$ cat config.mk
export PLATFORM = asap7
export DESIGN_NAME = uart_tx_feeder
export DESIGN_NICKNAME = d
export VERILOG_FILES = /design/src/rtl/uart_tx_feeder.sv
export SDC_FILE = /design/constraint.sdc
export NUM_CORES = 1
export LEC_CHECK = 0
export BUFFER_PORTS_ARGS = -buffer_cell BUFx2_ASAP7_75t_R
export CAP_MARGIN = 15
export CORE_UTILIZATION = 38
export CORNER = WC
export DETAILED_ROUTE_END_ITERATION = 10
export PLACE_DENSITY = 0.54
export RECOVER_POWER = 25
export SLEW_MARGIN = 25
export SYNTH_ARGS = -nofsm -noshare
export SYNTH_HDL_FRONTEND = slang
export SYNTH_SLANG_ARGS = --single-unit
$ cat constraint.sdc
# times in ps, capacitances in fF
create_clock -name clk -period 460 [get_ports clk]
set_input_delay 23 -clock clk [delete_from_list [all_inputs] [get_ports clk]]
set_output_delay 23 -clock clk [all_outputs]
set_load 2 [all_outputs]
$ cat src/rtl/uart_tx_feeder.sv
// uart_tx_feeder
//   Byte FIFO and sequencer that sits directly upstream of the UART transmitter.
//   Bytes are queued at any rate. They are then presented one at a time on
//   tx_data, each announced by a one-cycle tx_start pulse. The block waits for
//   the transmitter's tx_ready pulse before moving on. An optional idle gap
//   follows each completed byte, and a watchdog abandons a byte when the
//   transmitter never answers.
// Ports
//   clk        : clock
//   reset_n    : asynchronous active-low reset
//   flush      : synchronous clear of FIFO and sequencer
//   wr_en      : write strobe, one byte per cycle
//   wr_data    : byte to queue
//   full       : FIFO holds 2**ADDR_W bytes
//   empty      : FIFO holds no bytes
//   level      : bytes queued, excluding the byte in flight
//   overflow   : one-cycle pulse, a write arrived while full and was dropped
//   tx_data    : byte to the transmitter, stable from LOAD until WAIT is left
//   tx_start   : one-cycle transmission request
//   tx_ready   : one-cycle completion pulse from the transmitter
//   busy       : sequencer not idle
//   tx_timeout : one-cycle pulse, WAIT expired without tx_ready
module uart_tx_feeder #(
   parameter int ADDR_W      = 4,
   parameter int GAP_CYCLES  = 0,
   parameter int TIMEOUT_CYC = 65535
) (
   input  logic              clk,
   input  logic              reset_n,
   input  logic              flush,
   input  logic              wr_en,
   input  logic [7:0]        wr_data,
   output logic              full,
   output logic              empty,
   output logic [ADDR_W:0]   level,
   output logic              overflow,
   output logic [7:0]        tx_data,
   output logic              tx_start,
   input  logic              tx_ready,
   output logic              busy,
   output logic              tx_timeout
);

   localparam int                DEPTH     = 1 << ADDR_W;
   localparam logic [ADDR_W:0]   LVL_DEPTH = (ADDR_W + 1)'(DEPTH);
   localparam logic [ADDR_W:0]   LVL_ZERO  = (ADDR_W + 1)'(0);
   localparam logic [ADDR_W:0]   LVL_ONE   = (ADDR_W + 1)'(1);
   localparam logic [ADDR_W-1:0] PTR_ZERO  = ADDR_W'(0);
   localparam logic [ADDR_W-1:0] PTR_ONE   = ADDR_W'(1);
   localparam logic [15:0]       GAP_LAST  = 16'(GAP_CYCLES - 1);
   localparam logic [15:0]       TO_LAST   = 16'(TIMEOUT_CYC - 1);
   localparam bit                GAP_EN    = (GAP_CYCLES > 0);
   localparam bit                TO_EN     = (TIMEOUT_CYC > 0);

   typedef enum logic [2:0] {
      S_IDLE  = 3'd0,
      S_LOAD  = 3'd1,
      S_START = 3'd2,
      S_WAIT  = 3'd3,
      S_GAP   = 3'd4
   } state_t;

   state_t            state_r;
   logic [7:0]        mem_r [DEPTH];
   logic [ADDR_W-1:0] wr_ptr_r;
   logic [ADDR_W-1:0] rd_ptr_r;
   logic [ADDR_W:0]   level_r;
   logic [15:0]       cnt_r;
   logic              full_r;
   logic              empty_r;
   logic              overflow_r;
   logic [7:0]        tx_data_r;
   logic              tx_start_r;
   logic              busy_r;
   logic              tx_timeout_r;
   logic              wr_acc_s;
   logic              rd_s;
   logic [ADDR_W:0]   level_nxt_s;

   // Accept/read decisions and the next FIFO occupancy. The full test uses the
   // registered flag, so a read in the same cycle never makes room for a write.
   always_comb begin
      wr_acc_s = wr_en & ~full_r & ~flush;
      rd_s     = (state_r == S_LOAD) & ~flush;
      if (wr_acc_s & ~rd_s) begin
         level_nxt_s = level_r + LVL_ONE;
      end else if (rd_s & ~wr_acc_s) begin
         level_nxt_s = level_r - LVL_ONE;
      end else begin
         level_nxt_s = level_r;
      end
   end

   // Byte storage, written only on accepted writes.
   always_ff @(posedge clk) begin
      if (wr_acc_s) begin
         mem_r[wr_ptr_r] <= wr_data;
      end else begin
         mem_r[wr_ptr_r] <= mem_r[wr_ptr_r];
      end
   end

   // FIFO pointers, occupancy flags and the overflow pulse.
   always_ff @(posedge clk or negedge reset_n) begin
      if (!reset_n) begin
         wr_ptr_r   <= PTR_ZERO;
         rd_ptr_r   <= PTR_ZERO;
         level_r    <= LVL_ZERO;
         full_r     <= 1'b0;
         empty_r    <= 1'b1;
         overflow_r <= 1'b0;
      end else if (flush) begin
         // A write in the flush cycle is silently discarded.
         wr_ptr_r   <= PTR_ZERO;
         rd_ptr_r   <= PTR_ZERO;
         level_r    <= LVL_ZERO;
         full_r     <= 1'b0;
         empty_r    <= 1'b1;
         overflow_r <= 1'b0;
      end else begin
         if (wr_acc_s) begin
            wr_ptr_r <= wr_ptr_r + PTR_ONE;
         end else begin
            wr_ptr_r <= wr_ptr_r;
         end
         if (rd_s) begin
            rd_ptr_r <= rd_ptr_r + PTR_ONE;
         end else begin
            rd_ptr_r <= rd_ptr_r;
         end
         level_r    <= level_nxt_s;
         full_r     <= (level_nxt_s == LVL_DEPTH);
         empty_r    <= (level_nxt_s == LVL_ZERO);
         overflow_r <= wr_en & full_r;
      end
   end

   // Sequencer: IDLE -> LOAD -> START -> WAIT -> (GAP) -> IDLE, all outputs registered.
   always_ff @(posedge clk or negedge reset_n) begin
      if (!reset_n) begin
         state_r      <= S_IDLE;
         cnt_r        <= 16'd0;
         tx_data_r    <= 8'h00;
         tx_start_r   <= 1'b0;
         busy_r       <= 1'b0;
         tx_timeout_r <= 1'b0;
      end else if (flush) begin
         // tx_data is intentionally kept; a byte already on the line finishes there.
         state_r      <= S_IDLE;
         cnt_r        <= 16'd0;
         tx_start_r   <= 1'b0;
         busy_r       <= 1'b0;
         tx_timeout_r <= 1'b0;
      end else begin
         tx_start_r   <= 1'b0;
         tx_timeout_r <= 1'b0;
         case (state_r)
            S_IDLE: begin
               // Look at the incoming write too, so a byte written into an
               // empty FIFO reaches LOAD on the very next cycle.
               if (~empty_r | wr_acc_s) begin
                  state_r <= S_LOAD;
                  busy_r  <= 1'b1;
               end else begin
                  busy_r  <= 1'b0;
               end
            end
            S_LOAD: begin
               tx_data_r  <= mem_r[rd_ptr_r];
               tx_start_r <= 1'b1;
               state_r    <= S_START;
            end
            S_START: begin
               cnt_r   <= 16'd0;
               state_r <= S_WAIT;
            end
            S_WAIT: begin
               if (tx_ready) begin
                  cnt_r <= 16'd0;
                  if (GAP_EN) begin
                     state_r <= S_GAP;
                  end else begin
                     state_r <= S_IDLE;
                     busy_r  <= 1'b0;
                  end
               end else if (TO_EN && (cnt_r == TO_LAST)) begin
                  tx_timeout_r <= 1'b1;
                  state_r      <= S_IDLE;
                  busy_r       <= 1'b0;
               end else begin
                  cnt_r <= cnt_r + 16'd1;
               end
            end
            S_GAP: begin
               if (cnt_r == GAP_LAST) begin
                  state_r <= S_IDLE;
                  busy_r  <= 1'b0;
               end else begin
                  cnt_r <= cnt_r + 16'd1;
               end
            end
            default: begin
               state_r <= S_IDLE;
               busy_r  <= 1'b0;
            end
         endcase
      end
   end

   assign full       = full_r;
   assign empty      = empty_r;
   assign level      = level_r;
   assign overflow   = overflow_r;
   assign tx_data    = tx_data_r;
   assign tx_start   = tx_start_r;
   assign busy       = busy_r;
   assign tx_timeout = tx_timeout_r;

endmodule
# Word level (Yosys, flattened, before mapping)

Memories as Yosys holds them, arrays and structs flattened. A register that Yosys moved wholly into a read port is not among the register bits.
Cells that the tools add are included.
Widths: inputs -> output; s select.

Bits in registers: 38
Bits in latches: 0
Memory bits (writable): 128
Memory bits (read-only): 0
Output and inout bits: 19
Word-level logic and storage cells: 93
Memories: 1

$add $sub $neg: 5
$mul: 0
Divide/modulo/power cells: 0
Order comparisons: 0
Equality and inequality tests: 14
Shift-type cells: 0
Multiplexer cells: 37
Bitwise operators: 13
Reduce and logical (&&, ||, !) cells: 12

Memory list:

| name  | depth | bits a word | read ports | clocked after memory_dff | wr ports | line | source |
|---|---|---|---|---|---|---|---|
| mem_r | 16    | 8           | 1          | 1                        | 1        | 64   | `logic [7:0] mem_r [DEPTH];` |

Operators with widths:

| kind                  | number |
|---|---|
| $mux 16               | 4 |
| $pmux 16 s3           | 1 |
| $eq 16x16->1 const B  | 2 |
| $mux 1                | 17 |
| $add 16x1->16 const B | 1 |
| $mux 4                | 4 |
| $mux 3                | 5 |
| $mux 5                | 3 |
| $pmux 3 s5            | 1 |
| $ne 3x3->1 const B    | 3 |
| $reduce_and 3->1      | 3 |
| $add 4x1->4 const B   | 2 |
| $mux 8                | 1 |
| $ne 4x4->1 const B    | 2 |
| $and 1x1->1           | 6 |
| $eq 3x2->1 const B    | 2 |
| $add 5x1->5 const B   | 1 |
| $eq 5x5->1 const B    | 1 |
| $logic_not 5->1       | 1 |
| $not 1->1             | 5 |
| $sub 5x1->5 const B   | 1 |
| $pmux 1 s4            | 1 |
| $reduce_and 2->1      | 2 |
| $reduce_bool 2->1     | 2 |
| 9 further kinds       | 10 |

# Longest topological paths before layout

Gate-level depths: netlist (run 1).

Word-level depth: 9
Gate-level depth with buffers: 8
Depth with buffers taken out: 5

# Worst setup path after synthesis (run 1)

Ideal clock, no wire load.

Path type: register to register
Start: register cnt_r[6]
End: register cnt_r[12]
Library setup time: 34.0 ps
Arrival: 412.5 ps
Slack: 13.5 ps
Stages on the path, launching flop included: 7
Buffers on the path: 1
Period minus slack after synthesis: 446.5 ps
Cell sequence: DFFASRHQNx1 BUFx6f OR5x1 OR4x1 OR2x4 XOR2x2 AND2x2

Word-level cells in the longest chain between the ends: 5
Elaborated cells on any way between the ends: 11
Those cells by class: add/sub (1); eq/ne (4); mux (5); reduce/logical (1)

Ends and longest elaborated chain:

| element                  | line     | source |
|---|---|---|
| start: declaration       | 68       | `logic [15:0] cnt_r;` |
| start signal: assignment | 191      | `cnt_r <= cnt_r + 16'd1;` |
| start signal: assignment | 199      | `cnt_r <= cnt_r + 16'd1;` |
| $add 16x1->16            | 191, 199 |  |
| $mux 16                  | 186      | `end else if (TO_EN && (cnt_r == TO_LAST)) begin` |
| $mux 16                  | 178      | `if (tx_ready) begin` |
| $pmux 16 s3              | 157      | `case (state_r)` |
| $mux 16                  | 147      | `end else if (flush) begin` |

Several ways; a longest one is shown, not always the timed one. The select of a mux whose other input is x is not followed.
A chain may end at the register's enable or synchronous reset.

==> results.py, run 1 <==
metrics = {
    "outcome": {
        "status": "finished, final reports clean",
    },
    "drt": {
        "drc": 0,
        "viasPerCell": 7.04,
        "wl_per_cell_um": 2.27,
        "routed_wl_um": 2540,
        "drt-pass1-iter-count": 3,
        "num_vias": 7879,
        "detail-route-antenna-nets": 0,
        "drt_iter0_drc": 235,
    },
    "worst_setup_path": {
        "crit_arrival_ps": 526,
        "criticalPathCategory": "reg -> reg",
        "reg2reg_to": "tx_data[5]$_DFFE_PN0P_",
        "rrSetupSlack_ps": 28,
        "cp_max_fo": 9,
        "end_kind": "flip-flop",
        "crit_required_ps": 554,
        "rr_worst_depth": 6,
        "startpoint_type": "flip-flop",
        "rr_startpoint": "rd_ptr_r[2]$_DFFE_PN0P_",
    },
    "min_path": {
        "hold_depth": 3,
        "min_from": "wr_data[2]",
        "hold_end": "mem_r[7][2]$_DFFE_PP_",
        "hold_path.class": "in -> reg",
    },
    "floorplan": {
        "dieArea_um2": 389,
        "num_rows": 65,
        "pin_count": 32,
        "start_util": 0.385,
        "die_h_um": 19.7,
        "die_x_um": 19.7,
        "coreArea_um2": 310,
    },
    "sta": {
        "rsz0062_at_grt": "false",
        "drv_slew": 0,
        "worst_pin_slew_ps": 149,
        "slew_headroom": 0.535,
        "skew_ps": 9.52,
        "fin_ws_ps": 28.4,
        "period_needed_ps": 432,
        "setup_tns_ps": 0,
        "fmax_ghz": 2.32,
        "hold_viol": 0,
        "min_period_over_period": 0.938,
        "setup_viol": 0,
    },
    "power": {
        "clkPwrFrac": 0.291,
        "leakagePower_uw": 1.64,
        "ir_drop_uv": 2230,
        "power_density_nw_per_um2": 7550,
        "internal_power_uw": 691,
        "p_switching_uw": 317,
        "power_frac_comb": 0.274,
        "sequentialPowerShare": 0.435,
        "sw_frac_of_total": 0.314,
    },
    "cells_and_area": {
        "fillers": 1581,
        "finalNetCount": 989,
        "seqCellArea_um2": 54.4,
        "layout-drive-gt1-share": 0.337,
        "layout-area-overhead-vs-synth_pct": 12.0,
        "multiInputGateArea_um2": 58.2,
        "antennaDiodeCount": 0,
        "fin_cells": 1119,
        "final_area_um2": 134,
    },
    "logic_synthesis": {
        "ys_seq_area_frac": 0.455,
        "synthMostInstantiatedCell": "AO21x1",
        "synth_cells": 874,
        "ys_warn_count": 1,
        "yosysTopAreaCellShare": 0.312,
        "syn_avg_cell_area_um2": 0.137,
        "synthesis.area_um2": 119,
        "synth_area_leaders": "DFFHQNx1, DFFASRHQNx1, AO21x1, NOR2x1, AND2x2",
        "yosys.area.top_type": "DFFHQNx1",
        "synthArstFlopShare": 0.260,
        "netlist_top_cells_count": "AO21x1, DFFHQNx1, NOR2x1",
        "synth-seq-cells": 173,
        "ys_types": 37,
        "synthFlopType": "DFFHQNx1",
    },
    "clock_network": {
        "path_clk_slew_ps": 26,
        "cts_tree": "built",
        "clockBufferDepth": 2,
        "cts_sinks": 173,
        "worstSkewPairLatency_ps": 128,
        "htreeDepth": 4,
        "cts-buffers-inserted": 17,
        "root_buffer": "BUFx4",
    },
    "place": {
        "io_buffers": 31,
        "dp_slack_ps": 34.9,
        "place_area_um2": 125,
        "hpwlAfterDp_um": 1570,
        "routabilityCongestion": 0.544,
        "dp_cells": 1046,
    },
    "grt": {
        "first_global_vias": 7130,
        "grt_max_degree": 44,
        "grt_pass1_wl_um": 3910,
        "grt.total_usage": 0.0809,
        "grt-ovfl-total": 0,
    },
    "run": {
        "maxCapViolations": 0,
    },
}
power groups by stage:
stage          clock network [uW]  logic [uW]  registers (uW)
2_1_floorplan                   0         237             442
3_3_place_gp                    0         272             451
3_5_place_dp                    0         273             450
4_1_cts                       298         279             440
5_1_grt                       308         293             443
6_report                      294         276             439
per-stage QoR:
step / hold WS, ps / utilization / power (uW)
detailed placement: 58.6 / 0.404 / 723
CTS: 3.97 / 0.431 / 1020
floorplan: -19.8 / - / 678
global placement: 58.2 / 0.404 / 723
finish: 5.30 / 0.432 / 1010
global route: 1.20 / 0.432 / 1040
routing by layer:
layer,part of all wire,vias up,global-route usage,wire length (um)
M3,0.46,260,0.154,1180
M6,0,0,0,0
M2,0.47,4465,0.210,1180
M5,0.013,0,0.0143,33
M1,-,3118,-,-
M4,0.057,36,0.0168,144
M7,0,-,0,0
cell usage in the layout (no fill, tap or decap), drive strengths merged, types with 24 or more instances in the layout:
cell	netlist	layout
AO21	132	132
OA21	71	71
NAND2	79	79
DFFASRHQN	45	45
DFFHQN	128	128
NOR2	86	86
OR3	24	24
INV	31	41
BUF	70	128
AND2	83	83
TIEHI	1	45
cells by family (layout without fill, tap and decap cells):
| family | Yosys count | after routing | share of synthesized area |
|---|---|---|---|
| other | 1 | 45 | 0.000366 |
| AND/OR/NAND/NOR | 331 | 331 | 0.249 |
| AO/OA/AOI/OAI | 258 | 258 | 0.225 |
| flip-flops | 173 | 173 | 0.455 |
| buffers and inverters | 101 | 172 | 0.0571 |
| XOR/XNOR | 10 | 10 | 0.0134 |
worst max-delay path, cell delays in order (launching register included):
cell and delay [ps]:
DFFASRHQNx1 104, INVx1 38, NOR2x1 63, BUFx3 70, AOI22x1 29, AND4x1 59
OR3x1 31
worst max-delay path by stage:
stage | slack [ps] | from | to
global placement | 36 | rd_ptr_r[0]$_DFFE_PN0P_ | tx_data[5]$_DFFE_PN0P_
finish | 28 | rd_ptr_r[2]$_DFFE_PN0P_ | tx_data[5]$_DFFE_PN0P_
global route | 15 | rd_ptr_r[0]$_DFFE_PN0P_ | tx_data[4]$_DFFE_PN0P_
floorplan | 14 | cnt_r[6]$_DFFE_PN0P_ | cnt_r[12]$_DFFE_PN0P_
detailed placement | 35 | rd_ptr_r[0]$_DFFE_PN0P_ | tx_data[4]$_DFFE_PN0P_
CTS | 28 | rd_ptr_r[0]$_DFFE_PN0P_ | tx_data[4]$_DFFE_PN0P_
layout make-up:
cell class,count,share of cell area
multi-input cells,599,0.435
flip-flops and latches,173,0.406
repair buffers,109,0.0624
well taps,130,0.0283
clock buffers,19,0.0282
tie cells,45,0.0147
clock inverters,13,0.0144
inverters,31,0.0104
flip-flops by register name, indices dropped and copies added (netlist names):
name	cells
mem_r	128
cnt_r	16
tx_data	8
level	5
rd_ptr_r	4
wr_ptr_r	4
state_r	2
busy	1
empty	1
full	1
overflow	1
tx_start	1
tx_timeout	1
what timing repair did:
| action | 4_1_cts | 5_1_grt |
|---|---|---|
| hold endpoints to repair | 181 | 8 |
| resized for setup | 0 | 0 |
| hold buffers | 38 | 1 |
| setup buffers | 0 | 0 |
No activity file was read; power rests on OpenSTA's default activity.
==> run 2, diff against run 1 <==
BUFFER_PORTS_ARGS = default   (was -buffer_cell BUFx2_ASAP7_75t_R)
DONT_BUFFER_PORTS = 1   (was default)
PLACE_DENSITY = 0.53   (was 0.54)
==> results.py, run 2 (same netlist as run 1, synthesis figures left out) <==
metrics = {
    "drt": {
        "drt_iter0_drc": 159,
        "highest_layer": "M5",
        "drc": 0,
        "detail-route-antenna-nets": 0,
        "m3_length_um": 1220,
        "viasPerCell": 7.10,
        "num_vias": 7863,
        "wl_m4_um": 152,
        "wl_m2_um": 1160,
        "drt-pass1-iter-count": 3,
        "wl_per_cell_um": 2.32,
        "routed_wl_um": 2570,
    },
    "worst_setup_path": {
        "criticalPathCategory": "reg -> reg",
        "crit_required_ps": 552,
        "cp_max_fo": 48,
        "startpoint_type": "flip-flop",
        "end_kind": "flip-flop",
        "timing.critical_path.slowest_cell_delay_ps": 115,
        "crit_arrival_ps": 544,
        "cp_cell_sequence": "BUFx6f > AND2x2 > AO21x1 > AO222x2 > AOI211x1 > OR3x1",
        "crit_path_top_delay_cell": "DFFASRHQNx1",
    },
    "cells_and_area": {
        "fillers": 1590,
        "layout_commonest_cell": "AO21x1",
        "antennaDiodeCount": 0,
        "largest_reg_flops": 128,
        "layout-area-overhead-vs-synth_pct": 12.3,
        "top_register": "mem_r",
        "finalNetCount": 977,
        "layout_common_cells": "AO21x1, DFFHQNx1, NOR2x1, AND2x2, BUFx2",
        "multiInputGateArea_um2": 58.2,
        "layout-drive-gt1-share": 0.329,
        "seqCellArea_um2": 54.4,
    },
    "power": {
        "clkPwrFrac": 0.307,
        "p_switching_uw": 326,
        "power_uw": 1020,
        "sw_frac_of_total": 0.320,
        "sequentialPowerShare": 0.431,
        "power_density_nw_per_um2": 7590,
        "ir_drop_uv": 2820,
        "leakagePower_uw": 1.64,
        "internal_power_uw": 690,
        "power_frac_comb": 0.262,
    },
    "floorplan": {
        "pin_count": 32,
        "coreArea_um2": 310,
        "start_util": 0.385,
        "num_rows": 65,
        "die_h_um": 19.7,
        "dieArea_um2": 389,
        "die_x_um": 19.7,
    },
    "clock_network": {
        "clockBufferDepth": 2,
        "cts.hold.buffers_added": 57,
        "cts-buffers-inserted": 17,
        "root_buffer": "BUFx4",
        "path_clk_slew_ps": 28,
        "cts_tree": "built",
        "htreeDepth": 4,
        "cts_sinks": 173,
        "postCtsSetupBuffers": 0,
        "worstSkewPairLatency_ps": 128,
    },
    "sta": {
        "slew_headroom": -0.0166,
        "hold_slack_ps": 3.05,
        "period_needed_ps": 452,
        "setup_viol": 0,
        "min_period_over_period": 0.982,
        "fin_ws_ps": 8.36,
        "fmax_ghz": 2.21,
        "hold_viol": 0,
        "drv_slew": 46,
        "rsz0062_at_grt": "false",
        "worst_pin_slew_ps": 325,
        "setup_tns_ps": 0,
        "skew_ps": 10.3,
    },
    "run": {
        "maxCapViolations": 0,
    },
    "place": {
        "io_buffers": 0,
        "dp_slack_ps": 26.2,
        "hpwlAfterDp_um": 1620,
        "routabilityCongestion": 0.545,
    },
    "grt": {
        "grt-ovfl-total": 0,
        "first_global_vias": 7101,
        "grt_max_degree": 49,
        "grt_pass1_wl_um": 3930,
        "grt.total_usage": 0.0816,
    },
    "min_path": {
        "hold_path.class": "in -> reg",
    },
    "outcome": {
        "status": "finished with violations",
        "violations": "max-slew violations",
    },
}
-- run 2: cell count changes in the layout (fill, tap and decap cells not counted), sizes merged --
cell | previous run | this run
INV | 41 | 38
CKINVDC | 3 | 7
BUF | 128 | 115
-- run 2: worst paths after layout --
| check | start | endpoint | slack [ps] | depth (start not counted) |
|---|---|---|---|---|
| max in group asynchronous | reset_n | empty$_DFF_PN1_ | 251 | 5 |
| min | wr_data[2] | mem_r[9][2]$_DFFE_PP_ | 3 | 3 |
| min in group asynchronous | reset_n | cnt_r[0]$_DFFE_PN0P_ | 71 | 5 |
| max | rd_ptr_r[0]$_DFFE_PN0P_ | tx_data[0]$_DFFE_PN0P_ | 8 | 6 |
| max reg2reg | rd_ptr_r[0]$_DFFE_PN0P_ | tx_data[0]$_DFFE_PN0P_ | 8 | 6 |
| min reg2reg | mem_r[12][4]$_DFFE_PP_ | mem_r[12][4]$_DFFE_PP_ | 96 | 2 |
-- run 2: critical path: cells and delay by family, from the launching register on --
family / cells / cell delay, ps
AO/OA/AOI/OAI: 3 / 140
buffers and inverters: 1 / 63
flip-flops: 1 / 115
AND/OR/NAND/NOR: 2 / 86
-- run 2: metal layers --
layer / global-route usage / vias up
M1: - / 3095
M2: 0.204 / 4454
M3: 0.161 / 282
M4: 0.0185 / 32
M5: 0.0137 / 0
M6: 0 / 0
M7: 0 / -
-- run 2: per-stage QoR --
stage	instances	area, um2	utilization
3_5_place_dp	1017	123	0.397
5_1_grt	1107	134	0.433
2_1_floorplan	918	121	-
6_report	1107	134	0.433
4_1_cts	1106	134	0.433
3_3_place_gp	1017	123	0.397
-- run 2: cell type report --
class / instances / share of cell area
Clock buffer: 18 / 0.0284
Tap cell: 130 / 0.0283
Timing Repair Buffer: 97 / 0.0567
Inverter: 31 / 0.0103
Multi-Input combinational cell: 599 / 0.434
Tie cell: 45 / 0.0147
Clock inverter: 14 / 0.0224
Sequential cell: 173 / 0.405
-- run 2: power groups by stage --
stage | sequential, uW | combinational [uW] | clock (uW)
finish | 439 | 267 | 312
global route | 442 | 282 | 327
CTS | 439 | 269 | 316
detailed placement | 450 | 253 | 0
global placement | 451 | 252 | 0
floorplan | 442 | 237 | 0
